File: src/rtl/switch_block_cfg_pkg.sv
// Shared types and constants for the scan-configured routing switch block.
package switch_block_cfg_pkg;

  typedef enum logic [1:0] {
    SideL = 2'd0,
    SideT = 2'd1,
    SideR = 2'd2,
    SideB = 2'd3
  } side_e;

  localparam logic [1:0] CodeStraight = 2'b00;
  localparam logic [1:0] CodeCw       = 2'b01;
  localparam logic [1:0] CodeCcw      = 2'b10;
  localparam logic [1:0] CodeTap      = 2'b11;

  typedef enum logic [1:0] {
    StEmpty = 2'b00,
    StLoad  = 2'b01,
    StFull  = 2'b10,
    StOver  = 2'b11
  } cfg_state_e;

endpackage

File: src/rtl/sb_track_mux.sv
// One routing track output: 4:1 select driven by a 2-bit control code.
module sb_track_mux
  import switch_block_cfg_pkg::*;
(
  input  logic [1:0] sel_i,
  input  logic [3:0] in_i,
  output logic       out_o
);

  always_comb begin
    out_o = 1'b0;
    unique case (sel_i)
      CodeStraight: out_o = in_i[0];
      CodeCw:       out_o = in_i[1];
      CodeCcw:      out_o = in_i[2];
      CodeTap:      out_o = in_i[3];
      default:      out_o = 1'b0;
    endcase
  end

endmodule

File: src/rtl/switch_block_cfg.sv
// Scan-configured FPGA switch block: shadow scan chain, checked commit into an
// active config, and a per-track mux fabric gated by cfg_valid.
module switch_block_cfg
  import switch_block_cfg_pkg::*;
#(
  parameter int unsigned CHANNEL_WIDTH = 8,
  parameter int unsigned REG_OUT       = 0,
  localparam int unsigned W            = CHANNEL_WIDTH / 2,
  localparam int unsigned CFG_BITS     = 8 * W
) (
  input  logic         scan_clk,
  input  logic         reset,
  input  logic [W-1:0] left_in,
  input  logic [W-1:0] top_in,
  input  logic [W-1:0] right_in,
  input  logic [W-1:0] bottom_in,
  output logic [W-1:0] left_out,
  output logic [W-1:0] top_out,
  output logic [W-1:0] right_out,
  output logic [W-1:0] bottom_out,
  input  logic [3:0]   clb_in,
  input  logic         scan_in,
  input  logic         scan_en,
  output logic         scan_out,
  input  logic         cfg_commit,
  input  logic         cfg_parity,
  output logic         cfg_valid,
  output logic         cfg_err,
  output logic [1:0]   cfg_state
);

  localparam int unsigned CntW = $clog2(CFG_BITS + 2);
  localparam logic [CntW-1:0] CntFull = CntW'(CFG_BITS);
  localparam logic [CntW-1:0] CntMax  = CntW'(CFG_BITS + 1);

  logic [CFG_BITS-1:0] shadow_q, shadow_d;
  logic [CFG_BITS-1:0] active_q, active_d;
  logic [CntW-1:0]     cnt_q, cnt_d;
  logic                valid_q, valid_d;
  logic                err_q, err_d;
  cfg_state_e          state_q, state_d;
  logic                accept;

  always_comb begin
    shadow_d = shadow_q;
    active_d = active_q;
    cnt_d    = cnt_q;
    valid_d  = valid_q;
    err_d    = err_q;
    state_d  = state_q;
    accept   = cfg_commit && !scan_en && (state_q == StFull) && (cfg_parity == ^shadow_q);

    if (scan_en) begin
      shadow_d = {shadow_q[CFG_BITS-2:0], scan_in};
      // A fresh load (from empty or after overrun) restarts the count and forgives old errors.
      if (state_q == StEmpty || state_q == StOver) begin
        cnt_d = CntW'(1);
        err_d = 1'b0;
      end else if (cnt_q != CntMax) begin
        cnt_d = cnt_q + CntW'(1);
      end
    end

    if (accept) begin
      active_d = shadow_q;
      valid_d  = 1'b1;
      cnt_d    = '0;
    end else if (cfg_commit) begin
      err_d = 1'b1;
    end

    if (cnt_d == '0) begin
      state_d = StEmpty;
    end else if (cnt_d < CntFull) begin
      state_d = StLoad;
    end else if (cnt_d == CntFull) begin
      state_d = StFull;
    end else begin
      state_d = StOver;
    end
  end

  always_ff @(posedge scan_clk) begin
    if (reset) begin
      shadow_q <= '0;
      active_q <= '0;
      cnt_q    <= '0;
      valid_q  <= 1'b0;
      err_q    <= 1'b0;
      state_q  <= StEmpty;
    end else begin
      shadow_q <= shadow_d;
      active_q <= active_d;
      cnt_q    <= cnt_d;
      valid_q  <= valid_d;
      err_q    <= err_d;
      state_q  <= state_d;
    end
  end

  assign scan_out  = shadow_q[CFG_BITS-1];
  assign cfg_valid = valid_q;
  assign cfg_err   = err_q;
  assign cfg_state = state_q;

  // Side-major flattening: side s, track i lives at s*W+i.
  logic [4*W-1:0] in_all;
  logic [4*W-1:0] route;
  logic [4*W-1:0] route_gated;
  logic [4*W-1:0] route_out;

  assign in_all = {bottom_in, right_in, top_in, left_in};

  for (genvar s = 0; s < 4; s++) begin : g_side
    for (genvar i = 0; i < W; i++) begin : g_track
      localparam int unsigned SrcStr = (s + 2) % 4;
      localparam int unsigned SrcCw  = (s + 1) % 4;
      localparam int unsigned SrcCcw = (s + 3) % 4;

      logic       tap;
      logic [3:0] mux_in;

      assign tap    = (i == W - 1) ? clb_in[s] : 1'b0;
      assign mux_in = {tap,
                       in_all[SrcCcw*W + (i+1)%W],
                       in_all[SrcCw*W + (W-1-i)],
                       in_all[SrcStr*W + i]};

      sb_track_mux u_mux (
        .sel_i (active_q[2*(s*W+i) +: 2]),
        .in_i  (mux_in),
        .out_o (route[s*W+i])
      );
    end
  end

  assign route_gated = valid_q ? route : '0;

  if (REG_OUT != 0) begin : g_reg_out
    logic [4*W-1:0] out_q;
    always_ff @(posedge scan_clk) begin
      if (reset) begin
        out_q <= '0;
      end else begin
        out_q <= route_gated;
      end
    end
    assign route_out = out_q;
  end else begin : g_comb_out
    assign route_out = route_gated;
  end

  assign left_out   = route_out[0*W +: W];
  assign top_out    = route_out[1*W +: W];
  assign right_out  = route_out[2*W +: W];
  assign bottom_out = route_out[3*W +: W];

endmodule

File: config.mk
export PLATFORM = asap7
export DESIGN_NAME = switch_block_cfg
export DESIGN_NICKNAME = d
export VERILOG_FILES = /design/src/rtl/switch_block_cfg_pkg.sv /design/src/rtl/sb_track_mux.sv /design/src/rtl/switch_block_cfg.sv
export SDC_FILE = /design/constraint.sdc
export NUM_CORES = 1
export LEC_CHECK = 0
export BUFFER_PORTS_ARGS = -buffer_cell BUFx2_ASAP7_75t_R
export CAP_MARGIN = 20
export CELL_PAD_IN_SITES_DETAIL_PLACEMENT = 0
export CELL_PAD_IN_SITES_GLOBAL_PLACEMENT = 2
export CORE_MARGIN = 1
export CORE_UTILIZATION = 40
export CORNER = TC
export DETAILED_ROUTE_END_ITERATION = 6
export GPL_ROUTABILITY_DRIVEN = 0
export PLACE_DENSITY = 0.92
export SYNTH_ARGS = -nofsm -noshare
export SYNTH_HDL_FRONTEND = slang
export SYNTH_SLANG_ARGS = --single-unit
File: constraint.sdc
# times in ps, capacitances in fF
create_clock -name scan_clk -period 650 [get_ports scan_clk]
set_input_delay 65 -clock scan_clk [delete_from_list [all_inputs] [get_ports scan_clk]]
set_output_delay 65 -clock scan_clk [all_outputs]
set_load 5 [all_outputs]
; ---- Word level (Yosys, flattened, before mapping)
; Index checks and enable logic that the tools add are counted.
[classes]
muxes = 27
order_cmp = 1
reduce_logical = 26
addsub = 1
n_eq_ne = 53
[op_table]
columns = cell, n
row1 = equality test 2 bit (second input constant), 34
row2 = one-hot mux 1 bit (4 select lines), 16
row3 = logical NOT 2 bit, 17
row4 = equality test 2 x 1 -> 1 bit (second input constant), 16
row5 = parity 32 bit, 1
row6 = two-way mux 6 bit, 4
row7 = two-way mux 16 bit, 1
row8 = adder 6 x 1 -> 6 bit (second input constant), 1
row9 = equality test 6 bit (second input constant), 1
row10 = logical NOT 6 bit, 1
row11 = less-than comparator 6 bit (second input constant), 1
row12 = two-way mux 1 bit, 6
row13 = != test 6 bit (second input constant), 1
row14 = logical AND 1 bit, 3
row15 = OR reduction 3 bit, 1
row16 = OR reduction 2 bit, 1
row17 = equality test 1 bit, 1
row18 = logical NOT 1 bit, 1
row19 = logical OR 1 bit, 1
[word_totals]
output_inout_bits = 21
input_bits = 26
ff_bits = 74

; ---- Longest topological paths before layout
; Gate-level depths: netlist (run 1).
[logic_depth]
word_depth = 8
ltp_mapped = 9
ltp_nobuf = 8

; ---- By module
; Synthesis (run 1) repeated with hierarchy kept, for this count alone.
[hier_totals]
cells_unflattened = 494
hier_area_um2 = 62.621
[by_module_without_submodules]
columns = module, area_each_um2, seq_area_each_um2, instances, cells_each
row1 = switch_block_cfg, 51.657, 21.578, 1, 366
row2 = sb_track_mux, 0.685, 0.000, 16, 8

; ---- Worst setup path before layout (run 1)
; No wires, ideal clock.
[synth_path]
path_kind = reg-to-reg
from = register shadow_q[0]
to = register cnt_q[0]
arrival_ps = 328.2
synth_period_minus_slack_ps = 348.3
path_slack_ps = 301.7
n_path_buf = 1
stages_incl_launch_ff = 10
path_cell_list = DFFHQNx1 XNOR2x1 XNOR2x1 XNOR2x1 XNOR2x1 XNOR2x1 XNOR2x2 NAND2x2 BUFx6f AND3x2
[synth_via]
elab_chain_len = 4
[synth_rtl]
columns = element, line_no
row1 = from (decl), switch_block_cfg.sv:36  ; logic [CFG_BITS-1:0] shadow_q, shadow_d;
row2 = from (signal assigned), switch_block_cfg.sv:92  ; shadow_q <= shadow_d;
row3 = parity 32 bit, switch_block_cfg.sv:51  ; accept = cfg_commit && !scan_en && (state_q == StFull) && (cfg_parity == ^shadow_q);
row4 = equality test 1 bit, switch_block_cfg.sv:51
row5 = logical AND 1 bit, switch_block_cfg.sv:51
row6 = two-way mux 6 bit, switch_block_cfg.sv:64  ; if (accept) begin
row7 = to (signal assigned), switch_block_cfg.sv:94  ; cnt_q <= cnt_d;
row8 = to (decl), switch_block_cfg.sv:38  ; logic [CntW-1:0] cnt_q, cnt_d;
; No other way between the ends.
; A chain may end at the register's enable or synchronous reset.

; ---- Worst setup path in the final report (run 1)
[layout_path]
from = register shadow_q[14]
to = register cnt_q[3]
; Same word-level chain as after synthesis.

==> results of run 1 <==
-- cell families after synthesis --
family | after synthesis
buf+inv | 99
simple gates | 99
flops | 74
xor+xnor | 36
compound gates | 139
-- layout make-up --
cell class | count | area [µm²]
fill | 721 | 75.3
tap | 86 | 2.51
multi-input combinational | 274 | 29.4
clock buffer | 16 | 1.78
sequential | 74 | 21.6
inverter | 73 | 3.19
timing repair buffer | 48 | 3.53
-- report_power, final --
group,total (mW),leakage [nW],internal (mW),switching [mW]
combinational,0.0921,37.5,0.0323,0.0598
clock,0.0926,2.13,0.0467,0.0459
sequential,0.144,16.4,0.139,0.00496
total,0.328,56.0,0.218,0.111
-- stage by stage --
stage	hold WS (ps)	area (µm²)
after floorplan	51.8	56.6
after global placement	53.1	60.2
after detailed placement	54.4	60.2
after CTS	18.2	62.0
after global routing	17.1	62.0
final	19.8	62.0
-- worst paths after layout --
check | end | start | slack, ps | depth (start not counted)
setup / recovery | cnt_q[3] | shadow_q[14] | 178 | 8
hold / removal | cfg_valid | reset | 20 | 2
setup reg to reg | cnt_q[3] | shadow_q[14] | 178 | 8
hold reg to reg | cfg_valid | cfg_valid | 54 | 1
-- cells in the mapped netlist --
master	n
OAI21x1	2
AND4x2	1
BUFx2	19
XOR2x1	2
AND4x1	1
OR4x1	1
AOI21x1	2
BUFx6f	7
OR2x2	4
AND3x1	15
AND3x2	7
OR3x1	3
AOI211x1	2
OA21x2	2
INVx1	73
AO21x1	62
XNOR2x1	17
DFFHQNx1	74
NAND2x1	34
AND2x2	32
NAND2x2	1
XOR2x2	5
XNOR2x2	12
OA211x2	68
AO32x1	1
-- worst max-delay path: stages, from the launching register on --
cell and delay, ps:
DFFHQNx1 73, XOR2x1 33, XNOR2x1 28, XNOR2x1 28, XNOR2x1 26, XNOR2x1 24
XNOR2x2 75, NAND2x2 98, AND3x2 54
-- flip-flops by register name, indices dropped and copies added, names as in the netlist --
register   count
active_q      32
cnt_q          6
cfg_valid      1
cfg_state      2
shadow_q      32
cfg_err        1
-- per-layer routing --
layer / track usage / up-vias / part of all wire
M1: - / 1530 / -
M2: 0.158 / 2020 / 0.41
M3: 0.137 / 166 / 0.48
M4: 0.0197 / 29 / 0.078
M5: 0.0240 / 0 / 0.027
M6: 0 / 0 / 0
M7: 0 / - / 0
==> reports/qor.txt, run 1 <==
clock sinks - 74
via count - 3745
Tmin final - 472 ps
final wirelength - 1060 µm
vias in the first global route - 3499
clock transition at the registers of the reported paths - 23 ps
number of distinct library cells after synthesis - 25
startpoint type of the worst setup path - flop
CP Class - reg -> reg
post-layout power - 0.328 mW
WL M2 - 438 µm
CTS buffer count - 9
synthesized net count - 473
post-placement cell count - 555
Worst Path Arrival - 522 ps
Post-route DRC - 0
FP Rows - 43
slew margin rel. - 0.419
GRT Residual Overflow - 0
Adder-Cell Fraction of Synth Area - 0
PortBufs - 46
first-pass GRT wire length - 1700 µm
share of the synthesized area in the top cell type - 0.381
Post-Syn Area - 56.6 µm²
Mapped Cells - 447
htree depth - 3
most common cell after layout, fill and taps aside - DFFHQNx1
largest net degree at the start of global routing - 67
final core occ - 0.452
routed wl M4 - 83 µm
initial drt markers - 80
RSZ-0062 raised after global routing - no
status - finished, final reports clean
Worst-Margin Slew - 186 ps
Die X - 13.9 µm
Detailed Place HPWL - 778 µm
Post-DRT Antenna Nets - 0
post_cts resized - 0
Layout area overhead - 9.56%
CTS tree - done
Hold Path Class - in -> reg
die area - 193 µm²
n_diodes - 0
Final setup viols - 0
crit end category - flop
Initial Util - 0.412
boundary pin count - 47
compound-gate portion of the synthesized area - 0.256
Global Route Usage Sum - 0.0694
MaxCap Viol Count - 0
final cycle utilization of the critical path - 0.726
synth warn - 1
Core ar. - 137 µm²
final std cells w/o fill - 571
Fin. Hold Viols - 0
Worst Path Max Fanout - 42
top cells by area, synth - DFFHQNx1, OA211x2, AO21x1, INVx1, NAND2x1
routed wl M3 - 511 µm
Max Clock Freq - 2120 MHz
DR WL/cell - 1.86 µm
Post-CTS Hold Fix Bufs - 0
Final Worst Setup Slack - 178 ps
drt via density - 6.56
xor/xnor share of the synthesized area - 0.107
max-slew violations - 0
Synth area leader - DFFHQNx1
Final Skew - 3.65 ps
Die Ht - 13.9 µm
simple-gate share of the synthesized area - 0.157
main combinational cell family by area after synthesis - compound AO/OA/AOI/OAI gates
Avg Synthesized Cell Area - 0.127 µm²
Max clock buf depth - 2
setup TNS - 0 ps
cell area power density - 5290 mW/mm²
drt first pass iters - 4
Synth Register Bits - 74
final net count - 506
Critical Path RT - 700 ps
commonest non-fill, non-tap cells in the layout - DFFHQNx1, INVx1, OA211x2
clk root buf - BUFx4
sequential fraction of the synthesis area - 0.381
Post-CTS Setup Inserts - 0
worst skew pair latency - 63 ps
share of cells above drive strength 1 - 0.404
LEAKAGE - 56.0 nW
Max VDD drop - 0.00233 V
pre-CTS setup slack - 180 ps
Power figures use the tool's default switching activity.
==> run 2, diff against run 1 <==
CORE_UTILIZATION = 35   (was 40)
PLACE_DENSITY = 0.86   (was 0.92)
clock period = 430 ps   (was 650 ps; I/O delays follow)
==> run 2 against run 1 <==
  * Wire length grew 4.0%
  * Count of clock-buffer cells in the layout shrank 1
  * Clock power grew 65%
  * Setup slack lost 140 ps
  * Fmax grew 21%
  * Global-route usage shrank 0.52 points
==> reports/qor.txt, run 2 (same netlist as run 1, synthesis figures left out) <==
status - finished, final reports clean
CTS tree - done
max-slew violations - 0 (unchanged)
most common cell after layout, fill and taps aside - DFFHQNx1
commonest non-fill, non-tap cells in the layout - DFFHQNx1, INVx1, OA211x2
DR WL/cell - 1.90 µm (+2.2%)
GR peak layer - M2
drt via density - 6.36 (-3.0%)
Layout area overhead - 11.0%
vias in the first global route - 3393 (-3.0%)
Initial Util - 0.359 (-0.0531)
crit end category - flop
Tmin final - 389 ps (-82.9 ps)
Reg area - 21.6 µm² (unchanged)
drt first pass iters - 4 (unchanged)
Detailed Place HPWL - 816 µm (+4.9%)
LEAKAGE - 57.2 nW (+2.0%)
largest net degree at the start of global routing - 67 (unchanged)
Worst-Margin Slew - 181 ps (-5.24 ps)
via count - 3697 (-1.3%)
RSZ-0062 raised after global routing - no
Fin. Hold Viols - 0 (unchanged)
GR Util M2 - 0.149 (-0.00921)
Global Route Usage Sum - 0.0642 (-0.00521)
share of cells above drive strength 1 - 0.409 (+0.00487)
final cycle utilization of the critical path - 0.905 (+0.179)
Max Clock Freq - 2570 MHz (+21%)
startpoint type of the worst setup path - flop
Core ar. - 158 µm² (+15%)
post-layout power - 0.525 mW (+60%)
Post-CTS Setup Inserts - 0 (unchanged)
cell area power density - 8350 mW/mm² (+58%)
die area - 217 µm² (+12%)
M4 Track Usage GR - 0.0189 (-0.000797)
GR Layer Usage M3 - 0.124 (-0.0135)
clk root buf - BUFx4
Hold Path Class - in -> reg
Final setup viols - 0 (unchanged)
Max clock buf depth - 2 (unchanged)
PortBufs - 46 (unchanged)
initial drt markers - 99 (+24%)
clock sinks - 74 (unchanged)
final net count - 511 (+0.99%)
Post-DRT Antenna Nets - 0 (unchanged)
CP Class - reg -> reg
Critical Path RT - 481 ps (-220 ps)
htree depth - 3 (unchanged)
Post-route DRC - 0 (unchanged)
Die X - 14.7 µm (+5.9%)
pre-CTS setup slack - 39.2 ps (-141 ps)
n_diodes - 0 (unchanged)
WL M2 - 472 µm (+7.8%)
Worst Path Arrival - 440 ps (-83 ps)
MaxCap Viol Count - 0 (unchanged)
routed wl M3 - 521 µm (+2.0%)
clock transition at the registers of the reported paths - 23 ps (about the same)
GRT Residual Overflow - 0 (unchanged)
multi-input logic area - 29.4 µm² (unchanged)
boundary pin count - 47 (unchanged)
FP Rows - 46 (+7.0%)
Max VDD drop - 0.00304 V (+31%)
slew margin rel. - 0.436 (+0.0164)
worst skew pair latency - 63 ps (about the same)
routed wl M4 - 80 µm (-3.6%)
Largest regs - active_q (32), shadow_q (32), cnt_q (6)
final wirelength - 1100 µm (+4.0%)
setup TNS - 0 ps (unchanged)
Die Ht - 14.7 µm (+5.9%)
Final Skew - 4.49 ps (+0.839 ps)
Final Worst Setup Slack - 41.0 ps (-137 ps)
CTS buffer count - 9 (unchanged)
fillcell total - 775 (+7.5%)
first-pass GRT wire length - 1710 µm (+0.71%)
Worst Path Max Fanout - 21 (-50%)
==> run 2: cell types whose count changed in the layout (fill, tap and decap cells not counted), sizes merged <==
cell  previous run  this run
BUF             64        68
==> run 2: path summary, 6_finish.rpt <==
path	startpoint	to	slack, ps	cells after the start
worst min-delay path	reset	cfg_valid	14	3
worst max-delay path	shadow_q[6]	cfg_state[1]	41	9
worst min register to register	cfg_valid	cfg_valid	55	1
worst max register to register	shadow_q[6]	cfg_state[1]	41	9
==> run 2: metal layers <==
layer,up-vias,share of wire
M6,0,0
M1,1536,-
M7,-,0
M3,154,0.47
M5,0,0.026
M4,28,0.073
M2,1979,0.43
==> run 2: worst max-delay path, cell delays in order, from the launching register on <==
cell and delay, ps:
DFFHQNx1 73, XNOR2x1 33, XNOR2x1 27, XNOR2x1 27
XNOR2x1 26, XNOR2x1 24, XNOR2x2 62, NAND2x2 21
BUFx3 41, AND3x2 37
==> run 2: final cells by class <==
cell class | count | share of cell area
flip-flops and latches | 74 | 0.344
multi-input cells | 274 | 0.468
inverters | 73 | 0.0508
repair buffers | 53 | 0.0636
clock buffers | 15 | 0.0309
well taps | 92 | 0.0427
==> run 2: repair_timing <==
action | in CTS | in global routing
hold buffers | 1 | 1
gates resized for setup | 0 | 0
hold endpoints to repair | 3 | 1
==> run 2: stage by stage <==
step           utilization  instance area, µm²  instances  hold WS (ps)
2_1_floorplan            -                56.6        447          51.8
6_report             0.399                62.8        581          14.4
5_1_grt              0.399                62.8        581          8.71
3_5_place_dp         0.385                60.7        564          54.6
3_3_place_gp         0.385                60.7        564          53.3
4_1_cts              0.398                62.7        580          2.61
==> run 2: report_power, final <==
| part | internal (mW) | switching [mW] |
|---|---|---|
| logic | 0.0613 | 0.0938 |
| clock network | 0.0833 | 0.0693 |
| registers | 0.209 | 0.00747 |
| total | 0.354 | 0.171 |
==> run 3, diff against run 2 <==
BUFFER_PORTS_ARGS = -buffer_cell BUFx4_ASAP7_75t_R   (was -buffer_cell BUFx2_ASAP7_75t_R)
==> run 3 against run 2 <==
  * Count of clock-buffer cells in the layout decreased by 1
  * Final area grew 2.1%
  * Wire length decreased by 1.2%
  * Sequential power barely moved
  * Sequential cell count unchanged
  * Final cell count down 0.34%
  * Hold slack got worse by 3.2 ps
  * Global-route usage about the same
  * Sequential share of layout area shrank 0.72 points
  * Non-clock buffer count down 1
==> reports/qor.txt, run 3 (same netlist as run 1, synthesis figures left out) <==
htree depth - 3 (unchanged)
most common cell after layout, fill and taps aside - DFFHQNx1
CP Class - reg -> reg
Max clock buf depth - 2 (unchanged)
clock sinks - 74 (unchanged)
Die Ht - 14.7 µm (unchanged)
Worst-Margin Slew - 182 ps (+0.996 ps)
slew margin rel. - 0.432 (-0.00311)
final net count - 510 (-0.20%)
max-slew violations - 0 (unchanged)
final cycle utilization of the critical path - 0.904 (about the same)
Max VDD drop - 0.00420 V (+38%)
RSZ-0062 raised after global routing - no
final wirelength - 1090 µm (-1.2%)
crit end category - flop
Die X - 14.7 µm (unchanged)
Max Clock Freq - 2570 MHz (about the same)
cell area power density - 8250 mW/mm² (-1.2%)
Worst Path Max Fanout - 21 (unchanged)
GRT Residual Overflow - 0 (unchanged)
Global Route Usage Sum - 0.0642 (-0.0000655)
via count - 3767 (+1.9%)
worst skew pair latency - 63 ps (about the same)
DR WL/cell - 1.88 µm (-0.84%)
Final setup viols - 0 (unchanged)
clock transition at the registers of the reported paths - 22 ps (about the same)
setup TNS - 0 ps (unchanged)
drt via density - 6.51 (+2.2%)
largest net degree at the start of global routing - 62 (-7.5%)
Largest regs - active_q (32), shadow_q (32), cnt_q (6)
multi-input logic area - 29.4 µm² (unchanged)
startpoint type of the worst setup path - flop
vias in the first global route - 3424 (+0.91%)
n_diodes - 0 (unchanged)
PortBufs - 46 (unchanged)
boundary pin count - 47 (unchanged)
Post-CTS Setup Inserts - 0 (unchanged)
Final Skew - 4.00 ps (-0.492 ps)
die area - 217 µm² (unchanged)
CTS tree - done
Worst Path Arrival - 439 ps (about the same)
clk root buf - BUFx4
MaxCap Viol Count - 0 (unchanged)
LEAKAGE - 60.5 nW (+5.9%)
Hold Path Cell Cnt - 2 (-1)
Fin. Hold Viols - 0 (unchanged)
fillcell total - 786 (+1.4%)
share of cells above drive strength 1 - 0.407 (-0.00243)
Post-DRT Antenna Nets - 0 (unchanged)
status - finished, final reports clean
FP Rows - 46 (unchanged)
Layout area overhead - 13.3%
commonest non-fill, non-tap cells in the layout - DFFHQNx1, INVx1, OA211x2
Reg area - 21.6 µm² (unchanged)
Post-route DRC - 0 (unchanged)
Tmin final - 389 ps (-0.0613 ps)
post_cts resized - 0 (unchanged)
Detailed Place HPWL - 814 µm (-0.26%)
Hold Path Class - in -> reg
cells on worst reg2reg path - 9 (unchanged)
drt first pass iters - 4 (unchanged)
Initial Util - 0.359 (unchanged)
CTS buffer count - 9 (unchanged)
first-pass GRT wire length - 1710 µm (-0.18%)
Critical Path RT - 480 ps (about the same)
pre-CTS setup slack - 42.1 ps (+2.85 ps)
Final Worst Setup Slack - 41.1 ps (+0.0613 ps)
initial drt markers - 95 (-4.0%)
Core ar. - 158 µm² (unchanged)
[run 3: cell types whose count changed in the layout (fill, tap and decap cells not counted), sizes merged]
| cell | previous run | this run |
|---|---|---|
| BUF | 68 | 66 |
[run 3: where the power goes]
group,internal [mW],switching [mW]
Sequential,0.209,0.00745
Clock,0.0866,0.0691
Combinational,0.0640,0.0929
Total,0.360,0.169
[run 3: layer usage]
layer	part of all wire	track usage	routed length [µm]	vias to the layer above
M1	-	-	-	1527
M2	0.40	0.147	440	2027
M3	0.48	0.124	518	181
M4	0.089	0.0191	97	32
M5	0.031	0.0230	34	0
M6	0	0	0	0
M7	0	0	0	-
[run 3: cell type report]
cell class                      instances  share of cell area
Multi-Input combinational cell        274               0.459
Inverter                               73              0.0498
Tap cell                               92              0.0418
Timing Repair Buffer                   52              0.0830
Sequential cell                        74               0.336
Clock buffer                           14              0.0305
[run 3: per-stage QoR]
stage | hold slack, ps | utilization | instance area [µm²] | cells | power, mW
final | 11.2 | 0.407 | 64.2 | 579 | 0.529
after global routing | 6.15 | 0.407 | 64.2 | 579 | 0.547
after CTS | 8.84 | 0.407 | 64.2 | 579 | 0.533
after detailed placement | 53.5 | 0.394 | 62.1 | 564 | 0.383
after global placement | 53.0 | 0.394 | 62.1 | 564 | 0.383
after floorplan | 51.8 | - | 56.6 | 447 | 0.386
[run 3: worst max-delay path, cell delays in order (launching register included)]
cell and delay [ps]:
DFFHQNx1 72, XNOR2x1 33, XNOR2x1 27, XNOR2x1 27, XNOR2x1 26, XNOR2x1 24, XNOR2x2 59, NAND2x2 20
BUFx3 41, AND3x2 38
[run 3: path summary, 6_finish.rpt]
check              startpoint   endpoint  slack, ps
hold / removal     cfg_commit    cfg_err         11
setup reg to reg  shadow_q[6]   cnt_q[2]         41
hold reg to reg     cfg_valid  cfg_valid         54
setup / recovery  shadow_q[6]   cnt_q[2]         41
[run 3: timing repair]
item | CTS | global route
hold buffers | 1 | 0
hold endpoints to repair | 3 | 0
setup endpoints to repair | 0 | 0
